File: config.mk
export PLATFORM = ihp-sg13g2
export DESIGN_NAME = counter
export DESIGN_NICKNAME = d
export VERILOG_FILES = /design/src/rtl/counter_pkg.sv /design/src/rtl/scan_dff.sv /design/src/rtl/counter.sv
export SDC_FILE = /design/constraint.sdc
export NUM_CORES = 1
export LEC_CHECK = 0
export ABC_CLOCK_PERIOD_IN_PS = 1100
export BUFFER_PORTS_ARGS = -buffer_cell sg13g2_buf_2
export CAP_MARGIN = 20
export CORE_AREA = 20 20 83 86
export CTS_CLUSTER_DIAMETER = 200
export DETAILED_ROUTE_END_ITERATION = 7
export DIE_AREA = 0 0 103 106
export GPL_TIMING_DRIVEN = 0
export SETUP_SLACK_MARGIN = 0.15
export SLEW_MARGIN = 10
export SYNTH_ARGS = -nofsm -noshare
export SYNTH_HDL_FRONTEND = slang
export SYNTH_HIERARCHICAL = 1
export SYNTH_SLANG_ARGS = --single-unit
File: constraint.sdc
create_clock -name clk -period 1.1 [get_ports clk]
set_input_delay 0.055 -clock clk [delete_from_list [all_inputs] [get_ports clk]]
set_output_delay 0.055 -clock clk [all_outputs]
set_load 0.03 [all_outputs]
File: src/rtl/counter_pkg.sv
// Shared constants and types for the scannable counter.
package counter_pkg;

  localparam int unsigned COUNT_WIDTH = 8;

  typedef logic [COUNT_WIDTH-1:0] count_t;

endpackage : counter_pkg

File: src/rtl/scan_dff.sv
// One scannable flop: synchronous active-high reset, scan data wins over functional data when se=1.
module scan_dff (
  input  logic clk,
  input  logic rst,
  input  logic d,
  input  logic si,
  input  logic se,
  output logic q
);

  always_ff @(posedge clk) begin
    if (rst)
      q <= 1'b0;
    else if (se)
      q <= si;
    else
      q <= d;
  end

endmodule : scan_dff

File: src/rtl/counter.sv
// Free-running WIDTH-bit counter whose register doubles as a serial scan chain (bit 0 in, MSB out).
module counter
  import counter_pkg::*;
#(
  parameter int unsigned WIDTH = COUNT_WIDTH
) (
  input  logic             clk,
  input  logic             rst,
  input  logic             scan_en,
  input  logic             scan_in,
  output logic             scan_out,
  output logic [WIDTH-1:0] result
);

  logic [WIDTH-1:0] cnt;
  logic [WIDTH-1:0] cnt_inc;
  logic [WIDTH-1:0] scan_chain;

  assign cnt_inc    = cnt + WIDTH'(1);
  // Serial input of each bit is its lower neighbour; bit 0 takes scan_in.
  assign scan_chain = {cnt[WIDTH-2:0], scan_in};

  for (genvar i = 0; i < WIDTH; i++) begin : g_bit
    scan_dff u_scan_dff (
      .clk (clk),
      .rst (rst),
      .d   (cnt_inc[i]),
      .si  (scan_chain[i]),
      .se  (scan_en),
      .q   (cnt[i])
    );
  end

  assign result   = cnt;
  assign scan_out = cnt[WIDTH-1];

endmodule : counter

# Word-level counts from Yosys, hierarchy flattened
# Cells that the tools add are included.
# W data, S select, Z words.
[totals]
wordCells = 17
output_inout_bits = 9
ff_bits = 8
inputBits = 4
[op_classes]
muxes = 8
add_sub_neg = 1
[ops]
columns = ["operator", "count"]
rows = [
  ["$add A8 B1 Y8 const B", 1],
  ["$mux W1", 8],
]

# Depth between registers and ports, before layout
# Gate-level depths: netlist of the first run.
[depth]
depth_word = 2
mapped_depth = 5
depth_no_buf = 5

# Cells and area by module
# The synthesis of the first run kept the hierarchy.
[by_module_without_submodules]
columns = ["mod", "seq_area_each_um2", "cells_each", "area_each_um2", "instances"]
rows = [
  ["scan_dff", 49.0, 5, 87.1, 8],
  ["counter", 0.0, 15, 174.2, 1],
]

# Worst setup path after synthesis of the first run
# Ideal clock, no wire load.
[synth_path]
path_kind = "reg2reg"
start = "reg g_bit[1].u_scan_dff.q"
end = "reg g_bit[7].u_scan_dff.q"
setup_slack_ns = 0.080
required_time_ns = 0.979
arrival_ns = 0.899
path_stages_with_launch = 6
setup_time_ns = 0.121
synth_period_minus_slack_ns = 1.020
path_buffers = 0
path_cell_list = "dfrbpq_1 and4_2 nand4_1 xnor2_1 nand2b_1 a21oi_2"
[synth_between]
elab_chain_len = 2
[synth_rtl]
columns = ["item", "line", "source"]
rows = [
  ["from (decl)", "scan_dff.sv:8", "output logic q"],
  ["from (signal assigned)", "scan_dff.sv:15", "q <= si;"],
  ["$add A8 B1 Y8", "counter.sv:19", "assign cnt_inc = cnt + WIDTH'(1);"],
  ["net cnt_inc[7]", "counter.sv:16", "logic [WIDTH-1:0] cnt_inc;"],
  ["$mux W1", "scan_dff.sv:14", "else if (se)"],
  ["to (signal assigned)", "scan_dff.sv:15", ""],
  ["to (decl)", "scan_dff.sv:8", ""],
]
# The timed path passes the listed nets, and every way through them passes these cells.
# A chain may end at the register's enable or synchronous reset.

# Worst setup path after layout of the first run
[layout_path]
start = "reg g_bit[3].u_scan_dff.q"
end = "reg g_bit[7].u_scan_dff.q"
[layout_between]
elab_chain_len = 2
[layout_rtl]
columns = ["item", "line"]
rows = [
  ["from (decl)", "scan_dff.sv:8"],
  ["from (signal assigned)", "scan_dff.sv:15"],
  ["$add A8 B1 Y8", "counter.sv:19"],
  ["net cnt_inc[7]", "counter.sv:16"],
  ["$mux W1", "scan_dff.sv:14"],
]
# The timed path passes the listed nets, and every way through them passes these cells.

==> flow_metrics.tcl, run 1 <==
set metrics [dict create \
    status "finished, final reports clean" \
    hpwlAfterDp_mm 1.127 \
    fmax_ghz 1.121 \
    min_from "scan_in" \
    hold_viol 0 \
    avgSynthCellArea_um2 15.83 \
    dr_total_vias 370 \
    cp_max_fo 4 \
    fin_skew_ns 0.006228 \
    finalNetCount 83 \
    synthFlopType "dfrbpq_1" \
    drt-total-wl_mm 1.525 \
    io_buffer_count 12 \
    core.rowCount 16 \
    die_area_mm2 0.01092 \
    rsz0062_at_grt "true" \
    diodes 0 \
    ios 13 \
    required_ns 1.14 \
    via_per_inst 4.744 \
    cts_sinks 8 \
    whs_endpoint "g_bit[0].u_scan_dff/q" \
    final_core_util_pct 28.41 \
    grt_max_degree 9 \
    seq_area_frac_synth_pct 45.00 \
    antenna_found_initial 0 \
    drv_slew 0 \
    cp.arrival_ns 0.93 \
    tap_cells 0 \
    yosys.area.top_type "dfrbpq_1" \
    clock_path_buffers 2 \
    r2r_slack_ns 0.21 \
    globalplace.congestion 0.5068 \
    maxSlewHeadroom_pct 94.37 \
    wl_per_cell_um 19.55 \
    cts_tree "done" \
    grt_pass1_wl_mm 2.397 \
    cp_cell_sequence "and4_2, nand4_1, xnor2_1, nand2b_1, a21oi_2" \
    drive_gt1_share_pct 35.90 \
    fp.coreArea_mm2 0.003774 \
    critPathSlowestCell "dfrbpq_2" \
    die_y_um 106 \
    synth_top_area_share_pct 45.00 \
    total_power_uw 590.8 \
    critical_path.endpoint_type "register" \
    post_synth_main_area_contributors "dfrbpq_1 (45%), a21oi_2 (13%), nand2_1 (8.3%)" \
    fill_cells 270 \
    critPathLaunch "g_bit[3].u_scan_dff/q" \
    hold_class "in2reg" \
    antenna_left 0 \
    drc 0 \
    area_growth_pct 23.12 \
    cp-start-kind "register" \
    drv_fanout 0 \
    fin_crit_sh_pct 81.07 \
    setup-tns-final_ns 0 \
    initial_core_util_pct 23.08 \
    drv_cap 0 \
    setup_viol 0 \
    clk_latency_ns 0.15 \
    r2r-start "g_bit[3].u_scan_dff/q" \
    reg2regPathDepth 5 \
    tightest_slew_ns 0.1411 \
    regMostFlops "g_bit.u_scan_dff/q" \
    synth-seq-cells 8 \
    ys_warn_count 11 \
    largest_reg_flops 8 \
    synthTopCellsByCount "nand2_1 (10), a21oi_2 (8), dfrbpq_1 (8), nand2b_1 (8), tiehi (8)" \
    postCtsResizedCells 0 \
    synthesis.nets 59 \
    drtIter0Drc 23 \
    grt_overflow_total 0 \
    drt-pass1-iter-count 4 \
    cpPeakStageDelay_ns 0.21 \
    syn_area_um2 870.9 \
    clkTransAtPathRegs_ns 0.05 \
    grt.total_usage_pct 2.119 \
    peakVddDrop_mv 5.886 \
    p_leak_uw 0.1708 \
    cts_buffers 3 \
    hold_depth 3 \
    cts_max_level 1 \
    cts_root_buffer "buf_2" \
    synth.most_common_cell "nand2_1" \
    grt_pass1_vias 387 \
    reg_top3 "g_bit.u_scan_dff/q: 8 flops" \
    p_per_area_mw_per_mm2 551.0 \
    die_x_um 103 \
    path_class "reg2reg" \
    timing.rr.end "g_bit[7].u_scan_dff/q" \
    postSynthCellCount 55 \
    fin_crit_ns 0.8918 \
    ys_types 12 \
]
## through the flow
| step | hold slack [ns] | worst slack [ns] | cells | cell area (um2) |
|---|---|---|---|---|
| 5_1_grt | 0.09125 | 0.1207 | 78 | 1072 |
| 4_1_cts | 0.07328 | 0.1707 | 73 | 1036 |
| 3_5_place_dp | 0.2377 | 0.1622 | 69 | 1002 |
| 2_1_floorplan | 0.1048 | 0.1534 | 55 | 878.2 |
| 6_report | 0.08012 | 0.2082 | 78 | 1072 |
| 3_3_place_gp | 0.2333 | 0.1624 | 67 | 987.0 |
## area by class of cell
cell class | instances | area (um2) | share of cell area [%]
Clock buffer | 4 | 34.47 | 3.215
Tie cell | 8 | 58.06 | 5.415
Buffer | 1 | 7.258 | 0.6768
Sequential cell | 8 | 399.2 | 37.23
Timing Repair Buffer | 19 | 159.7 | 14.89
Multi-Input combinational cell | 37 | 408.2 | 38.07
Inverter | 1 | 5.443 | 0.5076
## cell families (layout without fill, tap and decap cells)
group	count (synthesis)	count (layout)	synth area share [%]
xor gates and xnor gates	7	7	11.67
AOI/OAI and AO/OA	8	8	13.33
other	8	8	6.667
buffers and inverters	2	25	1.458
DFF	8	8	45.00
and+or+nand+nor	22	22	21.88
## cell usage in the layout, fill, tap and decap left out
master,n
buf_1,9
a21oi_2,8
nand4_1,1
nand2_1,10
dfrbpq_1,4
inv_1,1
xor2_1,2
dfrbpq_2,4
xnor2_1,5
nand3_1,2
and4_2,1
tiehi,8
buf_2,15
nand2b_1,8
## power breakdown
group          total (uW)  switching (uW)  internal, uW
Clock                 128            63.8          64.1
Sequential            407            2.86           404
Combinational        56.2            34.1          22.1
Total                 591             101           490
## metal layers
metal | global-route usage (%) | wire length (um) | part of all wire [%]
Metal2 | 4.276 | 731 | 48
Metal3 | 4.180 | 793 | 52
Metal4 | 0 | 0 | 0
Metal5 | 0 | 0 | 0
## critical path, delay by kind of cell, from the launching register on
kind / cells / cell delay [ns]
simple gates: 3 / 0.41
flops: 1 / 0.21
xor+xnor: 1 / 0.10
compound gates: 1 / 0.06
## repair_timing
item                                   in CTS  in global routing
setup endpoints to repair                   1                  3
pin swaps                                   1                  3
setup buffers                               0                  5
endpoints found under the hold margin       0                  0
hold buffers                                0                  0
## worst max path at each step
| stage | endpoint | cells after the start |
|---|---|---|
| 6_report | g_bit[7].u_scan_dff/q | 5 |
| 5_1_grt | g_bit[7].u_scan_dff/q | 5 |
| 4_1_cts | g_bit[7].u_scan_dff/q | 5 |
| 3_5_place_dp | g_bit[7].u_scan_dff/q | 5 |
| 3_3_place_gp | g_bit[7].u_scan_dff/q | 5 |
| 2_1_floorplan | g_bit[7].u_scan_dff/q | 5 |
Power figures use the tool's default switching activity.
==> inputs of run 2 (changes only) <==
- ABC_CLOCK_PERIOD_IN_PS: 1100 -> 900
- clock period: 1.1 -> 0.9 ns (I/O delays scaled with it)
==> flow_metrics.tcl, run 2 (synthesis results as in run 1) <==
set metrics [dict create \
    status "finished, final reports clean" \
    antenna_left 0 \
    drive_gt1_share_pct 38.75 \
    cts_hold_buf 0 \
    cp-start-kind "register" \
    required_ns 0.94 \
    clk_latency_ns 0.15 \
    cts_buffers 3 \
    area_growth_pct 27.29 \
    setup_viol 0 \
    diodes 0 \
    globalplace.congestion 0.5185 \
    place_area_mm2 0.001002 \
    grt_pass1_vias 382 \
    drtIter0Drc 16 \
    cts_root_buffer "buf_2" \
    fin_crit_ns 0.8658 \
    grt.total_usage_pct 2.167 \
    mostFrequentLayoutCell "buf_2" \
    grt_overflow_total 0 \
    peakVddDrop_mv 3.590 \
    dp_slack_ns -0.04710 \
    fp.coreArea_mm2 0.003774 \
    total_power_uw 729.4 \
    cp_cell_sequence "and4_2, buf_1, nand2_2, xnor2_1, nand2b_1, a21oi_2" \
    path_class "reg2reg" \
    r2r_slack_ns 0.03 \
    p_per_area_mw_per_mm2 658.0 \
    drv_fanout 0 \
    cp_max_fo 4 \
    hold_viol 0 \
    grt_max_degree 9 \
    grt_pass1_wl_mm 2.455 \
    drt-pass1-iter-count 4 \
    drc 0 \
    critPathSlowestCell "and4_2" \
    die_area_mm2 0.01092 \
    core.rowCount 16 \
    ios 13 \
    rsz0062_at_grt "true" \
    fin_ws_ns 0.03419 \
    fin_crit_sh_pct 96.20 \
    p_leak_uw 0.1695 \
    clkTransAtPathRegs_ns 0.05 \
    clock_path_buffers 2 \
    cts_max_level 1 \
    fin_skew_ns 0.005903 \
    drt-total-wl_mm 1.556 \
    dr_total_vias 379 \
    mostFrequentLayoutCells "buf_2 (16), nand2_1 (9), buf_1 (9)" \
    die_x_um 103 \
    tap_cells 0 \
    cpPeakStageDelay_ns 0.21 \
    final_cell_area_mm2 0.001109 \
    maxSlewHeadroom_pct 94.36 \
    wl_per_cell_um 19.45 \
    cts_sinks 8 \
    cts_tree "done" \
    reg_top3 "g_bit.u_scan_dff/q: 8 flops" \
    finalNetCount 85 \
    io_buffer_count 12 \
    hold_class "in2reg" \
    drv_slew 0 \
    tightest_slew_ns 0.1415 \
    fmax_ghz 1.155 \
    via_per_inst 4.738 \
    cp.arrival_ns 0.90 \
    antenna_found_initial 0 \
    regMostFlops "g_bit.u_scan_dff/q" \
    initial_core_util_pct 23.08 \
    hpwlAfterDp_mm 1.145 \
    critical_path.endpoint_type "register" \
    drv_cap 0 \
    final_core_util_pct 29.38 \
    largest_reg_flops 8 \
    die_y_um 106 \
]
==> run 2: changes by cell type in the layout (fill, tap and decap cells not counted) <==
cell	change
buf_2	+1
buf_8	+1
nand2_1	-1
nand2_2	+1
==> run 2: final timing paths <==
path,start,endpoint,depth (start not counted)
max reg2reg,g_bit[0].u_scan_dff/q,g_bit[5].u_scan_dff/q,6
min,scan_in,g_bit[0].u_scan_dff/q,3
min reg2reg,g_bit[6].u_scan_dff/q,g_bit[7].u_scan_dff/q,2
max,g_bit[0].u_scan_dff/q,g_bit[5].u_scan_dff/q,6
==> run 2: area by class of cell <==
type	instances	area, um2
Buffer	1	7.258
Clock buffer	4	34.47
Fill cell	267	2665
Inverter	1	5.443
Multi-Input combinational cell	37	411.9
Sequential cell	8	399.2
Tie cell	8	58.06
Timing Repair Buffer	21	192.3
==> run 2: where the power goes <==
group	total [uW]	switching (uW)	internal (uW)
combinational	76.6	43.6	33.0
clock	156	77.5	78.3
sequential	497	3.43	493
==> run 2: worst max-delay path, delay by kind of cell (launching register included) <==
family | cells | cell delay [ns]
buf+inv | 1 | 0.09
compound gates | 1 | 0.06
flops | 1 | 0.19
simple gates | 3 | 0.34
xor+xnor | 1 | 0.08
==> run 2: routing by layer <==
| metal | wire, um | GRT usage (%) | up-vias |
|---|---|---|---|
| Metal1 | - | - | 219 |
| Metal2 | 775 | 4.874 | 160 |
| Metal3 | 781 | 3.917 | 0 |
| Metal5 | 0 | 0 | - |
| Metal4 | 0 | 0 | 0 |
==> run 2: metrics by stage <==
step	TNS, ns	cells	hold WS (ns)
after CTS	0	79	0.06809
after global routing	-0.05824	80	0.06185
after detailed placement	-0.05308	69	0.2316
after floorplan	-0.04628	55	0.09484
final	0	80	0.07089
after global placement	-0.03604	67	0.2219
==> run 2: what timing repair did <==
item | CTS | global route
setup buffers | 6 | 1
resized for setup | 1 | 3
pin swaps | 4 | 2
endpoints found under the setup margin | 4 | 8
==> inputs of run 3 (changes only) <==
--- a/constraint.sdc
+++ b/constraint.sdc
@@ -3,2 +3,2 @@
 set_output_delay 0.045 -clock clk [all_outputs]
-set_load 0.03 [all_outputs]
+set_load 0.1 [all_outputs]
==> flow_metrics.tcl, run 3 (synthesis results as in run 1) <==
set metrics [dict create \
    p_per_area_mw_per_mm2 681.9 \
    drt-total-wl_mm 1.520 \
    hold_viol 0 \
    tightest_slew_ns 0.2156 \
    rsz0062_at_grt "true" \
    path_class "reg2reg" \
    peakVddDrop_mv 3.693 \
    drtIter0Drc 33 \
    required_ns 0.94 \
    fp.coreArea_mm2 0.003774 \
    cp.arrival_ns 0.94 \
    cp_max_fo 3 \
    fin_cells 78 \
    p_sw_uw 157.6 \
    cp-start-kind "register" \
    hold_class "in2reg" \
    critical_path.endpoint_type "register" \
    hold_ws_ns 0.06559 \
    routed-wl-metal4_um 0 \
    status "finished, final reports clean" \
    die_area_mm2 0.01092 \
    clk_latency_ns 0.16 \
    mostFrequentLayoutCell "buf_2" \
    grt_pass1_vias 410 \
    clkPwrFrac_pct 21.7 \
    total_power_uw 764.6 \
    maxSlewHeadroom_pct 91.40 \
    seqPwrFrac_pct 64.9 \
    fin_skew_ns 0.007815 \
    dr_total_vias 368 \
    grt_overflow_total 0 \
    setup-tns-final_ns 0 \
    antenna_left 0 \
    multi_input_comb_area_um2 408.2 \
    cts_root_buffer "buf_2" \
    cts_sinks 8 \
    fin_ws_ns 0.003236 \
    drv_fanout 0 \
    dp_slack_ns -0.06462 \
    drv_cap 0 \
    setup_viol 0 \
    metal2_length_um 800 \
    fill_cells 258 \
    path_depth 6 \
    cpPeakStageDelay_ns 0.20 \
    drive_gt1_share_pct 41.03 \
    diodes 0 \
    route.metal3.wl_um 719 \
    crit_family "simple AND/OR/NAND/NOR gates" \
    regMostFlops "g_bit.u_scan_dff/q" \
    cts_buffers 3 \
    cts_tree "done" \
    drv_slew 0 \
    hold_depth 3 \
    cp_cell_sequence "and4_2, buf_1, nand2_1, xnor2_1, nand2b_1, a21oi_2" \
    fin_crit_ns 0.8968 \
    p_int_uw 606.8 \
    io_buffer_count 12 \
    die_x_um 103 \
    p_leak_uw 0.1714 \
    crit_buf_inv 1 \
    area_growth_pct 28.75 \
    drc 0 \
    fin_crit_sh_pct 99.64 \
    reg2regPathDepth 6 \
    core.rowCount 16 \
    tap_cells 0 \
    reg_top3 "g_bit.u_scan_dff/q: 8 flops" \
    largest_reg_flops 8 \
    grt.total_usage_pct 2.148 \
    via_per_inst 4.718 \
    dp.cells 69 \
    globalplace.congestion 0.5028 \
    die_y_um 106 \
    fmax_ghz 1.115 \
    clock_path_buffers 2 \
    drt-pass1-iter-count 2 \
    mostFrequentLayoutCells "buf_2 (12), nand2_1 (10), nand2b_1 (8), a21oi_2 (8), tiehi (8)" \
    ios 13 \
    antenna_found_initial 0 \
    combinationalPowerShare_pct 13.4 \
    wl_per_cell_um 19.49 \
    cts_max_level 1 \
    grt_max_degree 9 \
    finalNetCount 83 \
    critPathSlowestCell "and4_2" \
    clkTransAtPathRegs_ns 0.06 \
    p_sw_share_pct 20.62 \
    grt_pass1_wl_mm 2.512 \
    initial_core_util_pct 23.08 \
    seq_area_um2 401.0 \
    hpwlAfterDp_mm 1.160 \
]
## run 3: cell types whose count changed in the layout (fill, tap and decap cells not counted)
cell	change
nand2_2	-1
buf_2	-4
dfrbpq_2	+1
buf_1	-3
dfrbpq_1	-1
buf_4	+5
nand2_1	+1
## run 3: path summary, 6_finish.rpt
check	startpoint	endpoint	slack, ns
worst max-delay path	g_bit[2].u_scan_dff/q	g_bit[5].u_scan_dff/q	0.003
worst min-delay path	scan_in	g_bit[0].u_scan_dff/q	0.07
worst max register to register	g_bit[2].u_scan_dff/q	g_bit[5].u_scan_dff/q	0.003
worst min register to register	g_bit[6].u_scan_dff/q	g_bit[7].u_scan_dff/q	0.35
## run 3: layout make-up
| cell class | count | share of cell area (%) |
|---|---|---|
| multi-input combinational | 37 | 36.41 |
| sequential | 8 | 35.76 |
| timing repair buffer | 19 | 18.28 |
| tie | 8 | 5.178 |
| clock buffer | 4 | 3.074 |
| buffer | 1 | 0.8091 |
| inverter | 1 | 0.4854 |
## run 3: tightest hold or removal path, stage by stage
cell and delay, ns:
buf_2 0.06, nand2_1 0.04, a21oi_2 0.05
## run 3: repair_timing
action / in CTS / in global routing
hold buffers: 0 / 0
endpoints found under the setup margin: 4 / 12
gates resized for setup: 0 / 9
setup buffers: 5 / 0
pin swaps: 4 / 3
cloned: 0 / 0
## run 3: routing by layer
metal | GRT usage, % | share of wire, % | up-vias
Metal5 | 0 | 0 | -
Metal4 | 0 | 0 | 0
Metal3 | 3.785 | 47 | 0
Metal2 | 4.966 | 53 | 153
Metal1 | - | - | 215
## run 3: per-stage QoR
step,cell area (um2),utilization [%]
2_1_floorplan,881.8,-
3_3_place_gp,990.7,26.25
3_5_place_dp,1005,26.63
4_1_cts,1076,28.51
5_1_grt,1121,29.71
6_report,1121,29.71
## run 3: power groups by stage
stage / Sequential [uW] / Clock [uW] / Combinational (uW)
after global placement: 510 / 0 / 79.6
after floorplan: 542 / 0 / 24.1
after global routing: 496 / 185 / 110
final: 496 / 166 / 103
after detailed placement: 511 / 0 / 83.0
after CTS: 496 / 169 / 93.8
